**src/rtl/uart_pkg.sv**
```systemverilog
// Shared UART definitions: arbiter FSM state encoding and the default launch-acknowledge timeout.
package uart_pkg;

  typedef enum logic [1:0] {
    ST_IDLE,
    ST_LAUNCH,
    ST_WAIT_BUSY,
    ST_WAIT_DONE
  } arb_state_e;

  localparam int ACK_TIMEOUT_DEFAULT = 4;

endpackage

```
**src/rtl/uart_rr_select.sv**
```systemverilog
// Combinational round-robin selector: the first set request at or after (last_i + 1), wrapping.
module uart_rr_select #(
  parameter int NUM_REQ = 4
) (
  input  logic [NUM_REQ-1:0]         req_i,
  input  logic [$clog2(NUM_REQ)-1:0] last_i,
  output logic [$clog2(NUM_REQ)-1:0] winner_o,
  output logic                       valid_o
);

  localparam int IW = $clog2(NUM_REQ);

  int            idx;
  logic [IW-1:0] idx_w;
  logic          found;

  // NOTE: every variable written here gets a default first, so no path leaves one unassigned and no latch is inferred.
  always_comb begin
    winner_o = '0;
    valid_o  = 1'b0;
    found    = 1'b0;
    idx      = 0;
    idx_w    = '0;
    for (int i = 1; i <= NUM_REQ; i++) begin
      idx   = (int'(last_i) + i) % NUM_REQ;
      idx_w = idx[IW-1:0];
      if (!found && req_i[idx_w]) begin
        winner_o = idx_w;
        found    = 1'b1;
      end
    end
    valid_o = found;
  end

endmodule

```
**src/rtl/uart_tx_arbiter.sv**
```systemverilog
// Round-robin arbiter granting NUM_REQ requesters access to one UART transmitter,
// with a launch-acknowledge timeout on the transmitter's busy handshake.
module uart_tx_arbiter
  import uart_pkg::*;
#(
  parameter int DATA_WIDTH  = 8,
  parameter int NUM_REQ     = 4,
  parameter int ACK_TIMEOUT = ACK_TIMEOUT_DEFAULT
) (
  input  logic                          clk,
  input  logic                          reset,
  input  logic [NUM_REQ-1:0]            req,
  input  logic [NUM_REQ*DATA_WIDTH-1:0] req_data,
  output logic [NUM_REQ-1:0]            grant,
  output logic                          tx_data_valid,
  output logic [DATA_WIDTH-1:0]         tx_parallel_data,
  input  logic                          tx_busy,
  output logic [$clog2(NUM_REQ)-1:0]    active_id,
  output logic                          arb_idle,
  output logic                          launch_error
);

  localparam int IW = $clog2(NUM_REQ);
  localparam int CW = $clog2(ACK_TIMEOUT + 1);
  // The error is flagged on the edge where the count would reach ACK_TIMEOUT-1, so the
  // pulse lands ACK_TIMEOUT cycles after the LAUNCH cycle (ACK_TIMEOUT must be >= 2).
  localparam logic [CW-1:0] CNT_LAST = CW'(ACK_TIMEOUT - 2);
  localparam logic [IW-1:0] LAST_RST = IW'(NUM_REQ - 1);

  arb_state_e            state_q, state_d;
  logic [CW-1:0]         cnt_q, cnt_d;
  logic [IW-1:0]         last_q, last_d;
  logic [IW-1:0]         id_q, id_d;
  logic [DATA_WIDTH-1:0] data_q, data_d;
  logic [NUM_REQ-1:0]    grant_q, grant_d;
  logic                  valid_q, valid_d;
  logic                  err_q, err_d;

  logic [IW-1:0]         winner;
  logic                  winner_valid;

  uart_rr_select #(
    .NUM_REQ (NUM_REQ)
  ) u_rr_select (
    .req_i    (req),
    .last_i   (last_q),
    .winner_o (winner),
    .valid_o  (winner_valid)
  );

  always_comb begin
    state_d = state_q;
    cnt_d   = cnt_q;
    last_d  = last_q;
    id_d    = id_q;
    data_d  = data_q;
    grant_d = '0;
    valid_d = 1'b0;
    err_d   = 1'b0;
    case (state_q)
      ST_IDLE: begin
        if (winner_valid && !tx_busy) begin
          state_d         = ST_LAUNCH;
          last_d          = winner;
          id_d            = winner;
          data_d          = req_data[winner*DATA_WIDTH +: DATA_WIDTH];
          grant_d[winner] = 1'b1;
          valid_d         = 1'b1;
        end
      end
      ST_LAUNCH: begin
        state_d = ST_WAIT_BUSY;
        cnt_d   = '0;
      end
      ST_WAIT_BUSY: begin
        if (tx_busy) begin
          state_d = ST_WAIT_DONE;
        end else if (cnt_q == CNT_LAST) begin
          state_d = ST_IDLE;
          err_d   = 1'b1;
        end else begin
          cnt_d = cnt_q + 1'b1;
        end
      end
      ST_WAIT_DONE: begin
        if (!tx_busy) state_d = ST_IDLE;
      end
      default: state_d = ST_IDLE;
    endcase
  end

  // NOTE: state registers use non-blocking assignments so every flop samples pre-edge values.
  always_ff @(posedge clk or posedge reset) begin
    if (reset) begin
      state_q <= ST_IDLE;
      cnt_q   <= '0;
      last_q  <= LAST_RST;
      id_q    <= '0;
      data_q  <= '0;
      grant_q <= '0;
      valid_q <= 1'b0;
      err_q   <= 1'b0;
    end else begin
      state_q <= state_d;
      cnt_q   <= cnt_d;
      last_q  <= last_d;
      id_q    <= id_d;
      data_q  <= data_d;
      grant_q <= grant_d;
      valid_q <= valid_d;
      err_q   <= err_d;
    end
  end

  assign grant            = grant_q;
  assign tx_data_valid    = valid_q;
  assign tx_parallel_data = data_q;
  assign active_id        = id_q;
  assign launch_error     = err_q;
  assign arb_idle         = (state_q == ST_IDLE);

endmodule

```
**config.mk**
```make
export PLATFORM = asap7
export DESIGN_NAME = uart_tx_arbiter
export DESIGN_NICKNAME = d
export VERILOG_FILES = /design/src/rtl/uart_pkg.sv /design/src/rtl/uart_rr_select.sv /design/src/rtl/uart_tx_arbiter.sv
export SDC_FILE = /design/constraint.sdc
export NUM_CORES = 1
export LEC_CHECK = 0
export ABC_AREA = 1
export BUFFER_PORTS_ARGS = -buffer_cell BUFx2_ASAP7_75t_R
export CORE_MARGIN = 1.2
export CORE_UTILIZATION = 51
export CORNER = BC
export CTS_BUF_LIST = BUFx8_ASAP7_75t_R
export CTS_CLUSTER_DIAMETER = 50
export DETAILED_ROUTE_END_ITERATION = 10
export GPL_TIMING_DRIVEN = 0
export PLACE_DENSITY = 0.89
export REMOVE_ABC_BUFFERS = 1
export SYNTH_ARGS = -nofsm -noshare
export SYNTH_HDL_FRONTEND = slang
export SYNTH_HIERARCHICAL = 1
export SYNTH_MINIMUM_KEEP_SIZE = 0
export SYNTH_SLANG_ARGS = --single-unit
export TNS_END_PERCENT = 20
```
**constraint.sdc**
```tcl
# times in ps, capacitances in fF
create_clock -name clk -period 250 [get_ports clk]
set_input_delay 25 -clock clk [delete_from_list [all_inputs] [get_ports clk]]
set_output_delay 25 -clock clk [all_outputs]
set_load 10 [all_outputs]
```
**asap7_excerpts/config.mk**
```make
# Excerpt of asap7/config.mk
# A value set with ?= is a default, which the design's own settings replace.
export DONT_USE_CELLS          = *x1p*_ASAP7* *xp*_ASAP7*
export DONT_USE_CELLS          += SDF* ICG*
export PLACE_DENSITY ?= 0.60
export MIN_ROUTING_LAYER       ?= M2
export MIN_CLK_ROUTING_LAYER   ?= M4
export MAX_ROUTING_LAYER       ?= M7
```
**asap7_excerpts/tech.lef**
```lef
# Excerpt of asap7/lef/asap7_tech_1x_201209.lef
LAYER M2
  TYPE ROUTING ;
  DIRECTION HORIZONTAL ;
  WIDTH 0.018 ;
  PITCH 0.045 0.036 ;
END M2
LAYER M3
  TYPE ROUTING ;
  DIRECTION VERTICAL ;
  PITCH 0.036 ;
  WIDTH 0.018 ;
END M3
LAYER M4
  TYPE ROUTING ;
  DIRECTION HORIZONTAL ;
  PITCH 0.048 ;
  WIDTH 0.024 ;
END M4
LAYER M5
  TYPE ROUTING ;
  DIRECTION VERTICAL ;
  PITCH 0.048 ;
  WIDTH 0.024 ;
END M5
LAYER M6
  TYPE ROUTING ;
  DIRECTION HORIZONTAL ;
  PITCH 0.064 ;
  WIDTH 0.032 ;
END M6
LAYER M7
  TYPE ROUTING ;
  DIRECTION VERTICAL ;
  PITCH 0.064 ;
  WIDTH 0.032 ;
  TYPE ROUTING ;
  DIRECTION VERTICAL ;
END M7
# Excerpt of asap7/lef/asap7sc7p5t_28_R_1x_220121a.lef
SITE asap7sc7p5t
  CLASS CORE ;
  SIZE 0.054 BY 0.270 ;
END asap7sc7p5t
```
**asap7_excerpts/setRC.tcl**
```tcl
# Excerpt of asap7/setRC.tcl
# Resistance in kohm and capacitance in fF, per um of wire. Final timing uses extracted values instead.
set_layer_rc -layer M2 -resistance 4.62311E-02 -capacitance 1.84542E-01
set_layer_rc -layer M3 -resistance 3.63251E-02 -capacitance 1.53955E-01
set_layer_rc -layer M4 -resistance 2.03083E-02 -capacitance 1.89434E-01
set_layer_rc -layer M5 -resistance 1.93005E-02 -capacitance 1.71593E-01
set_layer_rc -layer M6 -resistance 1.18619E-02 -capacitance 1.76146E-01
set_layer_rc -layer M7 -resistance 1.25311E-02 -capacitance 1.47030E-01
set_wire_rc -signal -resistance 3.23151E-02 -capacitance 1.73323E-01
set_wire_rc -clock -resistance 5.13971E-02 -capacitance 1.44549E-01
```
**asap7_excerpts/cells.lib**
```liberty
/* An excerpt, not the whole library; the values are those that the flow read. Cells: for some kinds
   of gate, the type with the most instances after synthesis (run 1). It also covers part of the
   worst setup path after layout (run 1). Delay tables are given for some arcs of that path, cut to
   the rows and columns near its slews and loads. All files have the units and conditions of the
   first. Everything else is left out. */
/* asap7/lib/NLDM/asap7sc7p5t_AO_RVT_FF_nldm_211120.lib.gz */
library (asap7sc7p5t_AO_RVT_FF_nldm_211120) {
  delay_model : table_lookup;
  capacitive_load_unit (1,ff);
  leakage_power_unit : "1pW";
  time_unit : "1ps";
  voltage_unit : "1V";
  nom_temperature : 0;
  nom_voltage : 0.77;
  operating_conditions (PVT_0P77V_0C) {
    process : 1;
    temperature : 0;
    voltage : 0.77;
  }
  lu_table_template (delay_template_7x7_x1) {
    variable_1 : input_net_transition;
    variable_2 : total_output_net_capacitance;
  }
  cell (AOI21x1_ASAP7_75t_R) {
    area : 0.11664;
    leakage_power () {
      value : 80.7926;
    }
    pin (Y) {
      direction : output;
      function : "(!A1 * !B) + (!A2 * !B)";
      timing () {
        related_pin : "A2";
        timing_sense : negative_unate;
        timing_type : combinational;
        cell_rise (delay_template_7x7_x1) {
          index_1 ("10, 20");
          index_2 ("0.72, 1.44, 2.88, 5.76");
          values ( \
            "8.77546, 10.6628, 14.3608, 21.6687", \
            "10.5845, 12.7651, 16.7629, 24.143" \
          );
        }
      }
    }
    pin (A1) {
      direction : input;
      capacitance : 1.23979;
      rise_capacitance : 1.22328;
      fall_capacitance : 1.23979;
    }
    pin (A2) {
      direction : input;
      capacitance : 1.08977;
      rise_capacitance : 1.08884;
      fall_capacitance : 1.08977;
    }
    pin (B) {
      direction : input;
      capacitance : 1.24162;
      rise_capacitance : 1.24162;
      fall_capacitance : 1.23913;
    }
  }
}
/* asap7/lib/NLDM/asap7sc7p5t_INVBUF_RVT_FF_nldm_220122.lib.gz */
library (asap7sc7p5t_INVBUF_RVT_FF_nldm_211120) {
  lu_table_template (delay_template_7x7_x1) {
    variable_1 : input_net_transition;
    variable_2 : total_output_net_capacitance;
  }
  cell (BUFx6f_ASAP7_75t_R) {
    area : 0.1458;
    pin (Y) {
      direction : output;
      function : "A";
      timing () {
        related_pin : "A";
        timing_sense : positive_unate;
        timing_type : combinational;
        cell_rise (delay_template_7x7_x1) {
          index_1 ("10, 20");
          index_2 ("5.76, 11.52");
          values ( \
            "14.4453, 17.3573", \
            "17.0001, 19.9247" \
          );
        }
      }
    }
    pin (A) {
      direction : input;
      capacitance : 1.33316;
      rise_capacitance : 1.33316;
      fall_capacitance : 1.32962;
    }
  }
  cell (INVx1_ASAP7_75t_R) {
    area : 0.04374;
    leakage_power () {
      value : 32.6162;
    }
    pin (Y) {
      direction : output;
      function : "!A";
    }
    pin (A) {
      direction : input;
      capacitance : 0.683716;
      rise_capacitance : 0.683678;
      fall_capacitance : 0.683716;
    }
  }
}
/* asap7/lib/NLDM/asap7sc7p5t_SIMPLE_RVT_FF_nldm_211120.lib.gz */
library (asap7sc7p5t_SIMPLE_RVT_FF_nldm_250407) {
  lu_table_template (delay_template_7x7) {
    variable_1 : input_net_transition;
    variable_2 : total_output_net_capacitance;
  }
  cell (NAND2x1_ASAP7_75t_R) {
    area : 0.08748;
    cell_leakage_power : 73.0228;
    leakage_power () {
      value : 73.0228;
    }
    pin (Y) {
      direction : output;
      function : "(!A) + (!B)";
    }
    pin (A) {
      direction : input;
      capacitance : 1.07898;
      rise_capacitance : 1.07898;
      fall_capacitance : 1.04531;
    }
    pin (B) {
      direction : input;
      capacitance : 1.08055;
      rise_capacitance : 1.07894;
      fall_capacitance : 1.08055;
    }
  }
  cell (NAND2x2_ASAP7_75t_R) {
    area : 0.1458;
    pin (Y) {
      direction : output;
      function : "(!A) + (!B)";
      timing () {
        related_pin : "B";
        timing_sense : negative_unate;
        timing_type : combinational;
        cell_fall (delay_template_7x7) {
          index_1 ("5, 10, 20, 40");
          index_2 ("1.44, 2.88");
          values ( \
            "5.19586, 6.74077", \
            "6.33679, 8.18775", \
            "7.66387, 10.1078", \
            "9.16517, 12.4305" \
          );
        }
      }
    }
    pin (A) {
      direction : input;
      capacitance : 2.09909;
      rise_capacitance : 2.09909;
      fall_capacitance : 2.03619;
    }
    pin (B) {
      direction : input;
      capacitance : 2.22176;
      rise_capacitance : 2.21795;
      fall_capacitance : 2.22176;
    }
  }
  cell (NOR2x1_ASAP7_75t_R) {
    area : 0.08748;
    pin (Y) {
      direction : output;
      function : "(!A * !B)";
      timing () {
        related_pin : "A";
        timing_sense : negative_unate;
        timing_type : combinational;
        cell_rise (delay_template_7x7) {
          index_1 ("10, 20");
          index_2 ("0.72, 1.44, 2.88, 5.76");
          values ( \
            "8.09743, 10.0696, 13.8263, 21.2394", \
            "9.68593, 12.0373, 16.2116, 23.694" \
          );
        }
      }
    }
    pin (A) {
      direction : input;
      capacitance : 1.08944;
      rise_capacitance : 1.05275;
      fall_capacitance : 1.08944;
    }
    pin (B) {
      direction : input;
      capacitance : 1.10419;
      rise_capacitance : 1.10419;
      fall_capacitance : 1.10223;
    }
  }
}
```
======== Word-level counts from Yosys, hierarchy flattened ========
Index checks and enable logic that the tools add are counted.
storage, ports and cells
  memories kept ........................... 0
  memory bits (writable) .................. 0
  output and inout bits ................... 17
  bits in latches ......................... 0
  memory bits (read-only) ................. 0
  bits in registers ....................... 23
cells by class
  bitwise gates (word level) .............. 0
  mux-type cells .......................... 33
  reductions and logical operators ........ 14
  shift operators ......................... 1
  order comparisons ....................... 6
  divide/modulo/power cells ............... 0
  equal/unequal tests ..................... 9
  multipliers ............................. 0
  add/subtract/negate cells ............... 5
operators by type and width
  kind                                                                                 count
  32-bit by 6-bit indexed part select with 8-bit output                                1
  2-bit 2-to-1 mux                                                                     8
  2-bit by 3-bit < comparator with 1-bit output, second input constant                 5
  1-bit 2-to-1 mux                                                                     14
  1-bit binary-select mux with 2-bit select                                            4
  4-bit 2-to-1 mux                                                                     2
  2-bit one-hot mux with 4 select lines                                                1
  3-bit 2-to-1 mux                                                                     2
  2-bit inequality test, second input constant                                         3
  3-bit one-hot mux with 2 select lines                                                1
  3-bit AND reduction                                                                  2
  1-bit logical AND                                                                    5
  2-bit by 1-bit adder with 2-bit output, second input constant                        2
  2-bit adder, second input constant                                                   2
  2-bit equality test, second input constant                                           2
  1-bit logical NOT                                                                    4
  3-bit by 1-bit adder with 3-bit output, second input constant                        1
  3-bit by 2-bit equality test with 1-bit output, second input constant                1
  3-bit inequality test, second input constant                                         1
  1-bit demux with 2-bit select                                                        1
  2-bit by 1-bit equality test with 1-bit output, second input constant                1
  2-bit by 1-bit greater-or-equal comparator with 1-bit output, second input constant  1
  2-bit logical NOT                                                                    1
  2-bit by 1-bit inequality test with 1-bit output, second input constant              1
  other kinds (2)                                                                      2

======== Longest topological paths before layout ========
Gate-level depths: netlist (run 1).
  word-level depth ........................ 19
  depth in mapped cells ................... 16
  gate-level depth less buffers ........... 14

======== Modules after synthesis ========
Netlist (run 1), hierarchy kept.
modules (own cells, without submodules)
  module           cells an instance  area an instance (um^2)  seq. area each (um^2)  times used
  uart_tx_arbiter  181                24.174                   8.719                  1
  uart_rr_select   55                 5.453                    0.000                  1

======== Least setup slack after synthesis (run 1) ========
No wires, ideal clock.
  kind .................................... reg-to-reg
  start ................................... reg last_q[0]
  end ..................................... reg data_q[2], in the netlist tx_parallel_data[2]
  setup time .............................. 15.2 ps
  cell stages (with the launch flop) ...... 16
  arrival time ............................ 249.0 ps
  period minus slack after synthesis ...... 264.3 ps
  required time ........................... 234.8 ps
  slack ................................... -14.3 ps
  cells stage by stage .................... DFFASRHQNx1 -> INVx1 -> INVx2 -> NAND2x1 -> AOI21x1 -> INVx1 -> NAND2x1 -> NOR2x1 -> NOR2x1 -> AOI21x1 -> BUFx4f -> INVx3 -> BUFx6f -> AND3x1 -> NOR2x1 -> AOI21x1
RTL lines
  what                                                     RTL line                text
  start, declared                                          uart_tx_arbiter.sv:32   logic [IW-1:0] last_q, last_d;
  start signal, assigned                                   uart_tx_arbiter.sv:106  last_q <= last_d;
  2-bit by 1-bit adder with 2-bit output                   uart_rr_select.sv:25    idx = (int'(last_i) + i) % NUM_REQ;
  1-bit binary-select mux with 2-bit select                uart_rr_select.sv:27    if (!found && req_i[idx_w]) begin
  1-bit 2-to-1 mux (implied by the code)                   uart_rr_select.sv:27
  1-bit 2-to-1 mux                                         uart_rr_select.sv:27
  1-bit logical NOT                                        uart_rr_select.sv:27
  1-bit logical AND                                        uart_rr_select.sv:27
  1-bit 2-to-1 mux                                         uart_rr_select.sv:27
  1-bit logical NOT                                        uart_rr_select.sv:27
  1-bit logical AND                                        uart_rr_select.sv:27
  1-bit 2-to-1 mux                                         uart_rr_select.sv:27
  1-bit logical NOT                                        uart_rr_select.sv:27
  1-bit logical AND                                        uart_rr_select.sv:27
  2-bit 2-to-1 mux *                                       uart_rr_select.sv:27
  net winner[0]                                            uart_tx_arbiter.sv:39   logic [IW-1:0] winner;
  32-bit by 6-bit indexed part select with 8-bit output *  uart_tx_arbiter.sv:66   data_d = req_data[winner*DATA_WIDTH +: DATA_WIDTH];
  end signal, assigned                                     uart_tx_arbiter.sv:108  data_q <= data_d;
  end, declared                                            uart_tx_arbiter.sv:34   logic [DATA_WIDTH-1:0] data_q, data_d;
The timed path passes the listed nets; every way through them passes the cells marked *. The select of a mux whose other input is x is not followed.
A chain may end at the register's enable or synchronous reset.

======== Final worst setup path (run 1) ========
  start ................................... reg last_q[0]
  end ..................................... reg data_q[1], in the netlist tx_parallel_data[1]
Same word-level chain as after synthesis.

======== Use of the excerpt's cells after synthesis (run 1) ========
cells by type
  cell type                      count  area of all instances (um^2)
  NAND2x1                        58     5.074
  INVx1                          36     1.575
  AOI21x1                        26     3.033
  NOR2x1                         18     1.575
  NAND2x2                        14     2.041
  BUFx6f                         3      0.437
  types not in the excerpt (22)  81     15.892
  all cells                      236    29.627

======== Slew, load and delay along the final worst setup path (run 1) ========
Loads are pin plus wire capacitance. Wire resistance can move a delay away from a plain table lookup.
launch
  kind .................................... reg-to-reg
  clock arrival at the launching flip-flop .. 34.6 ps
arcs
  cell type    pins       transitions   input wire delay (ps)  slew at the input (ps)  fanout  output load (fF)  arc delay (ps)  arrival at the output (ps)
  DFFASRHQNx1  CLK to QN  rise to fall  0.0                    13.1                    2       3.30              50.4            84.9
  INVx3        A to Y     fall to rise  0.5                    29.8                    4       5.83              15.0            100.4
  BUFx6f       A to Y     rise to rise  0.6                    19.2                    7       10.91             18.6            119.6
  NAND2x2      B to Y     rise to fall  1.9                    16.6                    2       2.37              8.6             130.1
  AOI21x1      A2 to Y    fall to rise  0.2                    11.0                    2       1.50              11.0            141.2
  INVx1        A to Y     rise to fall  0.1                    17.1                    1       1.12              8.4             149.7
  NAND2x1      B to Y     fall to rise  0.1                    9.9                     3       3.34              15.0            164.8
  NOR2x1       A to Y     rise to fall  0.2                    25.8                    1       1.10              13.0            178.0
  NOR2x1       A to Y     fall to rise  0.0                    13.7                    1       1.45              10.8            188.8
  AOI21x1      B to Y     rise to fall  0.1                    13.3                    2       2.41              10.8            199.7
  BUFx12       A to Y     fall to fall  0.1                    16.9                    4       11.07             22.4            222.2
  INVx11       A to Y     fall to rise  2.1                    13.6                    17      20.46             9.9             234.2
  NAND2x1      B to Y     rise to fall  3.9                    21.3                    1       1.34              9.7             247.8
  AOI21x1      A2 to Y    fall to rise  0.1                    12.5                    1       1.26              10.7            258.6
  OAI21x1      A2 to Y    rise to fall  0.1                    17.9                    1       2.27              11.6            270.4
  NAND2x2      B to Y     fall to rise  0.2                    16.8                    1       0.76              8.2             278.7
at the end point
  arrival time ............................ 278.8 ps
  required time ........................... 271.8 ps
  slack ................................... -7.0 ps

==> results of run 1 <==
==> registers in the layout, indices dropped and copies added, names as in the netlist <==
| register | cells |
|---|---|
| tx_parallel_data | 8 |
| grant | 4 |
| launch_error | 1 |
| cnt_q | 3 |
| tx_data_valid | 1 |
| state_q | 2 |
| active_id | 2 |
| last_q | 2 |
==> tightest hold or removal path, delay by kind of cell <==
kind            cells  cell delay (ps)
simple gates        2               20
compound gates      1                8
buf+inv             1               11
==> kinds of logic after synthesis <==
logic type,count (synthesis),share of synthesized area
AND/OR/NAND/NOR,107,0.375
buffers and inverters,52,0.115
AO/OA/AOI/OAI,49,0.191
flip-flops,23,0.294
XOR/XNOR,4,0.0221
other,1,0.00148
==> report_power, final <==
| group | switching (mW) | internal [mW] | leakage, nW | total (mW) |
|---|---|---|---|---|
| sequential | 0.0582 | 0.207 | 2.53 | 0.266 |
| clock | 0.0460 | 0.0559 | 0.489 | 0.102 |
| combinational | 0.909 | 0.552 | 18.3 | 1.46 |
| total | 1.01 | 0.816 | 21.3 | 1.83 |
==> per-stage QoR <==
stage          hold WS [ps]  utilization  setup TNS, ps  total power [mW]
5_1_grt                18.1        0.703           -102              1.89
3_3_place_gp           38.2        0.633          -1690              1.43
4_1_cts                17.5        0.693          -3.36              1.78
2_1_floorplan          34.6            -          -1177              1.29
6_report               16.4        0.703          -46.4              1.83
3_5_place_dp           38.8        0.637          -1503              1.46
==> metal layers <==
layer / vias up / global-route usage
M1: 886 / -
M2: 1184 / 0.160
M3: 134 / 0.171
M4: 36 / 0.0138
M5: 0 / 0.0316
M6: 0 / 0
M7: - / 0
==> final cells by class <==
cell class,instances,area [um^2],area share
multi-input combinational,160,17.8,0.460
sequential,23,8.72,0.225
timing repair buffer,80,6.69,0.173
inverter,43,2.33,0.0602
tap,54,1.57,0.0407
tie,23,1.01,0.0260
clock buffer,3,0.525,0.0136
clock inverter,1,0.0583,0.00151
==> how the worst max path moves through the flow <==
stage / cells after the start / to / slack, ps
CTS: 15 / tx_parallel_data[5] / -1
detailed placement: 12 / tx_parallel_data[4] / -124
finish: 15 / tx_parallel_data[1] / -7
floorplan: 14 / tx_parallel_data[1] / -102
global placement: 14 / tx_parallel_data[5] / -136
global route: 15 / tx_parallel_data[5] / -13
==> cell usage in the layout (no fill, tap or decap), types with 2 or more instances in the layout <==
master       synthesis  layout
BUFx6f               3       6
DFFASRHQNx1         23      23
INVx2                3       5
INVx5                2       2
TIEHIx1              1      23
AOI21x1             26      26
BUFx3                1      18
BUFx8                0       3
OAI21x1             20      20
NOR2x2               3       3
NAND3x1              8       7
INVx3                2       3
AND3x4               1       2
AND3x1               3       2
NAND2x2             14      16
NOR2x1              18      18
INVx1               36      32
XOR2x2               2       2
BUFx2                2      55
NAND2x1             58      56
==> what timing repair did <==
item / 4_1_cts / 5_1_grt
resized for setup: 16 / 2
pin swaps: 7 / 5
setup buffers: 18 / 6
hold endpoints to repair: 0 / 0
endpoints found under the setup margin: 19 / 11
==> results.py, run 1 <==
metrics = {
    "floorplan": {
        "die_w_um": 10.0,
        "ioPinCount": 56,
        "die_area_um2": 100,
        "die_h_um": 10.0,
        "rows": 27,
        "core_area_um2": 55.1,
        "start_util": 0.538,
    },
    "run_status": {
        "status": "complete, but fails checks",
        "violations": "negative setup slack",
    },
    "yosys": {
        "synth_common_cells": "58 x NAND2x1, 36 x INVx1, 26 x AOI21x1",
        "syn-cell-area_um2": 29.6,
        "ys_seq_elements": 23,
        "seq_area_frac_synth": 0.294,
        "avgSynthCellArea_um2": 0.126,
        "ys_warn_count": 33,
        "synthCells": 236,
        "synth_top_area_cell": "DFFASRHQNx1",
        "synth_ff_type": "DFFASRHQNx1",
        "netlist.area_leader.share": 0.294,
        "synth_area_leaders": "DFFASRHQNx1 29%, NAND2x1 17%, AOI21x1 10%",
        "yosysMostFrequentCell": "NAND2x1",
        "synth_cell_type_count": 28,
        "synthArstFlopShare": 1.00,
    },
    "setup_path": {
        "cp_data_required_time_ps": 272,
        "crit_fanout": 17,
        "worstPathCellList": "INVx3 -> BUFx6f -> NAND2x2 -> AOI21x1 -> INVx1 -> NAND2x1 -> NOR2x1 -> NOR2x1 -> AOI21x1 -> BUFx12 -> INVx11 -> NAND2x1 -> AOI21x1 -> OAI21x1 -> NAND2x2",
        "start_kind": "flop",
        "r2r-end": "tx_parallel_data[1]",
        "rrSetupSlack_ps": -7,
        "crit_slowest_cell": "DFFASRHQNx1",
        "reg2reg_depth": 15,
        "crit_family": "buffers and inverters",
        "critical_path_class": "flop to flop",
        "end_kind": "flop",
        "max_stage_delay_ps": 50,
        "path_buf_inv": 5,
        "worstPathArrival_ps": 279,
        "path_common_cell": "AOI21x1",
        "startpoint": "last_q[0]",
        "worstReg2RegStart": "last_q[0]",
    },
    "timing": {
        "finalMaxSlewViolations": 0,
        "skew_ps": 1.80,
        "fmax_ghz": 3.89,
        "worst_pin_slew_ps": 148,
        "finalHoldViolCount": 0,
        "rsz0062_at_grt": "true",
        "finalCritPeriodShare": 1.03,
        "setup_viol": 9,
        "fin_crit_ps": 257,
        "fin_ws_ps": -6.95,
        "timing.slew.headroom": 0.537,
    },
    "worst_hold_path": {
        "hold_path_depth": 4,
        "hold_end": "tx_parallel_data[2]",
        "hp-start": "req_data[18]",
        "hold_path.class": "input port to flop",
    },
    "clock_network": {
        "hold_buffers": 0,
        "clockBufferDepth": 2,
        "h-tree-depth": 1,
        "clkSinkCount": 23,
        "insertion_delay_ps": 35,
        "clk_pin_slew_worst_paths_ps": 14,
        "numCtsBuffers": 3,
        "cts_tree": "done",
        "cts-root-buf": "BUFx8",
    },
    "layout": {
        "final_nets": 373,
        "area_delta_synth_final_pct": 30.7,
        "nFillCells": 260,
        "antenna_cells": 0,
        "final_cells": 387,
        "finalInstanceArea_um2": 38.7,
        "drive_gt1_frac": 0.366,
    },
    "drt": {
        "wl_m2_um": 204,
        "vias_per_cell": 5.79,
        "drtIter0Drc": 31,
        "wl_per_cell_um": 1.58,
        "m4_length_um": 48,
        "vias": 2240,
        "drc": 0,
        "top_layer": "M5",
        "routed_wl_um": 613,
        "wl_m3_um": 324,
        "drtPass1Iterations": 3,
        "ant_nets": 0,
    },
    "place": {
        "dp_slack_ps": -124,
        "dp_hpwl_um": 441,
        "gp_congestion": 0.533,
        "place_area_um2": 35.1,
        "dp.cells": 359,
        "io_buffers": 55,
    },
    "power": {
        "ir_drop_mv": 11.3,
        "p_leak_nw": 21.3,
        "p_per_area_nw_per_um2": 47200,
    },
    "global_route": {
        "grt_max_degree": 24,
        "grtUsageTotal": 0.0780,
        "grt_pass1_wl_mm": 1.02,
        "first_global_vias": 2236,
        "overflow": 0,
    },
    "run": {
        "cap_violations": 0,
    },
}
Power figures use the tool's default switching activity.
==> run 2, diff against run 1 <==
--- a/config.mk
+++ b/config.mk
@@ -16,6 +16,7 @@
 export GPL_TIMING_DRIVEN = 0
 export PLACE_DENSITY = 0.89
 export REMOVE_ABC_BUFFERS = 1
+export SETUP_SLACK_MARGIN = 2.0
 export SYNTH_ARGS = -nofsm -noshare
 export SYNTH_HDL_FRONTEND = slang
 export SYNTH_HIERARCHICAL = 1
==> results.py, run 2 (same netlist as run 1, synthesis figures left out) <==
metrics = {
    "global_route": {
        "first_global_vias": 2254,
        "grt_max_degree": 24,
        "grtUsageTotal": 0.0780,
        "grt_pass1_wl_mm": 1.02,
        "overflow": 0,
    },
    "clock_network": {
        "cts_tree": "done",
        "clockBufferDepth": 2,
        "clk_pin_slew_worst_paths_ps": 13,
        "h-tree-depth": 1,
        "cts-root-buf": "BUFx8",
        "insertion_delay_ps": 34,
        "clkSinkCount": 23,
        "numCtsBuffers": 3,
    },
    "power": {
        "ir_drop_mv": 11.2,
        "power_mw": 1.82,
        "p_per_area_nw_per_um2": 47000,
        "p_leak_nw": 21.4,
    },
    "worst_hold_path": {
        "hold_path.class": "input port to flop",
    },
    "place": {
        "dp_hpwl_um": 441,
        "dp.cells": 359,
        "gp_congestion": 0.533,
        "io_buffers": 55,
        "dp_slack_ps": -124,
    },
    "setup_path": {
        "cp_data_required_time_ps": 271,
        "start_kind": "flop",
        "end_kind": "flop",
        "worstPathArrival_ps": 278,
        "crit_slowest_cell": "DFFASRHQNx1",
        "worstPathCellList": "INVx3 -> BUFx3 -> XNOR2x1 -> INVx3 -> NOR2x1 -> NOR2x2 -> AOI21x1 -> AOI21x1 -> BUFx12 -> INVx11 -> NAND2x1 -> AOI21x1 -> OAI21x1 -> NAND2x2",
        "crit_fanout": 17,
        "critical_path_class": "flop to flop",
        "max_stage_delay_ps": 50,
        "path_common_cell": "AOI21x1",
    },
    "layout": {
        "area_delta_synth_final_pct": 30.9,
        "drive_gt1_frac": 0.366,
        "final_nets": 373,
        "layout_common_cells": "55 x NAND2x1, 55 x BUFx2, 33 x INVx1",
        "final_cells": 387,
        "antenna_cells": 0,
        "largest_reg_flops": 8,
    },
    "run_status": {
        "violations": "negative setup slack",
        "status": "complete, but fails checks",
    },
    "timing": {
        "rsz0062_at_grt": "true",
        "finalMaxSlewViolations": 0,
        "fmax_ghz": 3.90,
        "fin_crit_ps": 256,
        "finalHoldViolCount": 0,
        "skew_ps": 1.54,
        "timing.slew.headroom": 0.538,
        "worst_pin_slew_ps": 148,
        "finalCritPeriodShare": 1.02,
        "fin_setup_tns_ps": -34.4,
        "setup_viol": 8,
        "fin_hold_ws_ps": 13.2,
        "fin_ws_ps": -6.14,
    },
    "drt": {
        "vias": 2220,
        "drtIter0Drc": 49,
        "drc": 0,
        "drtPass1Iterations": 3,
        "wl_per_cell_um": 1.58,
        "ant_nets": 0,
        "vias_per_cell": 5.74,
        "routed_wl_um": 612,
    },
    "floorplan": {
        "die_w_um": 10.0,
        "die_area_um2": 100,
        "die_h_um": 10.0,
        "rows": 27,
        "start_util": 0.538,
        "core_area_um2": 55.1,
        "ioPinCount": 56,
    },
    "run": {
        "cap_violations": 0,
    },
}
==> run 2: changes by cell type in the layout (fill, tap and decap cells not counted) <==
cell,previous run,this run
NAND2x2,16,17
INVx2,5,4
INVx1,32,33
NAND2x1,56,55
==> run 2: metal layers <==
layer / GRT usage / wire, um / vias up
M7: 0 / 0 / -
M6: 0 / 0 / 0
M5: 0.0316 / 35 / 0
M4: 0.0138 / 46 / 36
M3: 0.172 / 327 / 119
M2: 0.159 / 202 / 1179
M1: - / - / 886
==> run 2: where the power goes <==
| part | total (mW) | internal [mW] | switching, mW |
|---|---|---|---|
| sequential | 0.266 | 0.208 | 0.0580 |
| clock | 0.102 | 0.0559 | 0.0458 |
| combinational | 1.46 | 0.547 | 0.908 |
==> run 2: critical path, delay by kind of cell, from the launching register on <==
| family | cells | cell delay [ps] |
|---|---|---|
| compound gates | 4 | 45 |
| flops | 1 | 50 |
| simple gates | 4 | 42 |
| xor+xnor | 1 | 21 |
| buf+inv | 5 | 74 |
==> run 2: final timing paths <==
kind,startpoint,to,slack [ps],cells after the start
setup / recovery,last_q[0],tx_parallel_data[5],-6,14
setup reg to reg,last_q[0],tx_parallel_data[5],-6,14
min in group asynchronous,reset,tx_parallel_data[2],27,2
max in group asynchronous,reset,last_q[1],170,2
hold / removal,req_data[18],tx_parallel_data[2],13,4
hold reg to reg,active_id[0],active_id[0],39,1
==> run 2: per-stage QoR <==
step,util,cell area (um^2)
global placement,0.633,34.9
finish,0.703,38.8
global route,0.703,38.8
detailed placement,0.637,35.1
floorplan,-,29.3
CTS,0.696,38.3
==> run 2: layout make-up <==
cell class	instances	area [um^2]
repair buffers	80	6.69
fillers	262	16.3
clock buffers	3	0.525
clock inverters	1	0.0583
inverters	43	2.32
multi-input cells	160	17.9
tie cells	23	1.01
well taps	54	1.57
flip-flops and latches	23	8.72
==> run 2: timing repair <==
action                     CTS  global route
setup buffers               20             4
resized for setup           16             2
cloned                       0             0
pin swaps                    7             4
setup endpoints to repair   19            11
hold buffers                 0             0
==> run 3, diff against run 2 <==
--- a/config.mk
+++ b/config.mk
@@ -8,13 +8,13 @@
 export ABC_AREA = 1
 export BUFFER_PORTS_ARGS = -buffer_cell BUFx2_ASAP7_75t_R
 export CORE_MARGIN = 1.2
-export CORE_UTILIZATION = 51
+export CORE_UTILIZATION = 50
 export CORNER = BC
-export CTS_BUF_LIST = BUFx8_ASAP7_75t_R
+export CTS_BUF_LIST = BUFx16f_ASAP7_75t_R
 export CTS_CLUSTER_DIAMETER = 50
 export DETAILED_ROUTE_END_ITERATION = 10
 export GPL_TIMING_DRIVEN = 0
-export PLACE_DENSITY = 0.89
+export PLACE_DENSITY = 0.88
 export REMOVE_ABC_BUFFERS = 1
 export SETUP_SLACK_MARGIN = 2.0
 export SYNTH_ARGS = -nofsm -noshare
==> results.py, run 3 (same netlist as run 1, synthesis figures left out) <==
metrics = {
    "run_status": {
        "status": "complete, but fails checks",
        "violations": "negative setup slack",
    },
    "setup_path": {
        "worstPathArrival_ps": 272,
        "path_common_cell": "AOI21x1",
        "crit_slowest_cell": "DFFASRHQNx1",
        "r2r-end": "tx_parallel_data[4]",
        "worstPathCellList": "INVx3 -> BUFx12f -> XNOR2x1 -> INVx3 -> NOR2x2 -> NOR2x2 -> AOI21x1 -> AOI21x1 -> INVx4 -> BUFx12f -> NAND2x1 -> AOI21x1 -> OAI21x1 -> NAND2x2",
        "worstReg2RegStart": "last_q[0]",
        "cp_data_required_time_ps": 265,
        "start_kind": "flop",
        "critical_path_class": "flop to flop",
        "end_kind": "flop",
        "path_buf_inv": 5,
        "rrSetupSlack_ps": -7,
        "crit_fanout": 9,
        "crit_family": "buffers and inverters",
        "reg2reg_depth": 14,
        "max_stage_delay_ps": 50,
    },
    "drt": {
        "m4_length_um": 48,
        "ant_nets": 0,
        "routed_wl_um": 603,
        "wl_m3_um": 324,
        "drc": 0,
        "wl_per_cell_um": 1.57,
        "wl_m2_um": 188,
        "vias_per_cell": 5.70,
        "drtIter0Drc": 20,
        "vias": 2194,
        "drtPass1Iterations": 3,
    },
    "layout": {
        "layout_common_cells": "55 x BUFx2, 53 x NAND2x1, 33 x INVx1",
        "fin_util": 0.709,
        "final_nets": 371,
        "area.sequential_um2": 8.72,
        "largest_reg_flops": 8,
        "area_delta_synth_final_pct": 32.9,
        "finalInstanceArea_um2": 39.4,
        "nFillCells": 259,
        "antenna_cells": 0,
        "multiInputGateArea_um2": 18.1,
        "final_common_cell": "BUFx2",
        "drive_gt1_frac": 0.372,
    },
    "clock_network": {
        "hold_buffers": 0,
        "numCtsBuffers": 3,
        "insertion_delay_ps": 29,
        "clk_pin_slew_worst_paths_ps": 9,
        "h-tree-depth": 1,
        "clockBufferDepth": 2,
        "clkSinkCount": 23,
        "cts_tree": "done",
        "cts-root-buf": "BUFx16f",
    },
    "place": {
        "io_buffers": 55,
        "gp_congestion": 0.539,
        "place_area_um2": 35.1,
        "dp_hpwl_um": 425,
    },
    "floorplan": {
        "rows": 27,
        "die_w_um": 10.1,
        "core_area_um2": 55.5,
        "start_util": 0.534,
        "die_h_um": 10.1,
        "ioPinCount": 56,
        "die_area_um2": 102,
    },
    "worst_hold_path": {
        "hold_end": "tx_parallel_data[2]",
        "hold_path.class": "input port to flop",
        "hp-start": "req_data[18]",
        "hold_path_depth": 4,
    },
    "timing": {
        "fin_crit_ps": 257,
        "finalMaxSlewViolations": 0,
        "worst_pin_slew_ps": 148,
        "finalHoldViolCount": 0,
        "finalCritPeriodShare": 1.03,
        "rsz0062_at_grt": "true",
        "fin_ws_ps": -6.63,
        "skew_ps": 1.79,
        "setup_viol": 9,
        "timing.slew.headroom": 0.538,
        "fin_hold_ws_ps": 23.9,
        "fmax_ghz": 3.90,
    },
    "power": {
        "p_per_area_nw_per_um2": 48000,
        "p_leak_nw": 22.1,
        "ir_drop_mv": 13.5,
    },
    "global_route": {
        "first_global_vias": 2259,
        "grt_max_degree": 24,
        "overflow": 0,
        "grtUsageTotal": 0.0753,
        "grt_pass1_wl_um": 995,
    },
    "run": {
        "cap_violations": 0,
    },
}
==> run 3: worst max-delay path by stage <==
stage,startpoint,end,slack [ps],cells past startpoint
6_report,last_q[0],tx_parallel_data[4],-7,14
5_1_grt,last_q[0],tx_parallel_data[2],-15,14
4_1_cts,last_q[0],tx_parallel_data[3],-2,14
3_5_place_dp,last_q[0],tx_parallel_data[5],-126,12
3_3_place_gp,last_q[0],tx_parallel_data[4],-136,14
2_1_floorplan,last_q[0],tx_parallel_data[1],-102,14
==> run 3: repair_timing <==
action | in CTS | in global routing
endpoints found under the hold margin | 0 | 0
setup buffers | 18 | 2
setup endpoints to repair | 19 | 15
pin swaps | 10 | 1
resized for setup | 19 | 2
gates cloned | 2 | 0
==> run 3: report_power, final <==
| group | total (mW) | switching (mW) | internal, mW |
|---|---|---|---|
| clock network | 0.165 | 0.0539 | 0.111 |
| logic | 1.46 | 0.912 | 0.545 |
| registers | 0.266 | 0.0575 | 0.208 |
| total | 1.89 | 1.02 | 0.864 |
==> run 3: per-stage QoR <==
step           TNS (ps)  total power, mW  setup WS (ps)  cells
3_3_place_gp      -1688             1.43           -136    358
5_1_grt            -121             1.95          -14.7    385
2_1_floorplan     -1177             1.29           -102    249
6_report          -47.8             1.89          -6.63    385
3_5_place_dp      -1533             1.46           -126    359
4_1_cts           -6.24             1.86          -1.71    383
==> run 3: metal layers <==
| metal | up-vias | share of wire | track usage |
|---|---|---|---|
| M2 | 1158 | 0.31 | 0.148 |
| M5 | 0 | 0.070 | 0.0364 |
| M7 | - | 0 | 0 |
| M6 | 0 | 0 | 0 |
| M3 | 114 | 0.54 | 0.165 |
| M4 | 40 | 0.080 | 0.0157 |
| M1 | 882 | - | - |
==> run 3: layout make-up <==
type                    count  area share
tie cells                  23      0.0256
multi-input cells         160       0.459
clock buffers               3      0.0244
flip-flops and latches     23       0.221
well taps                  54      0.0400
inverters                  43      0.0563
repair buffers             78       0.172
clock inverters             1     0.00148
==> run 3: worst min-delay path, delay by kind of cell <==
kind / cells / cell delay [ps]
compound gates: 1 / 7
simple gates: 2 / 21
buf+inv: 1 / 10
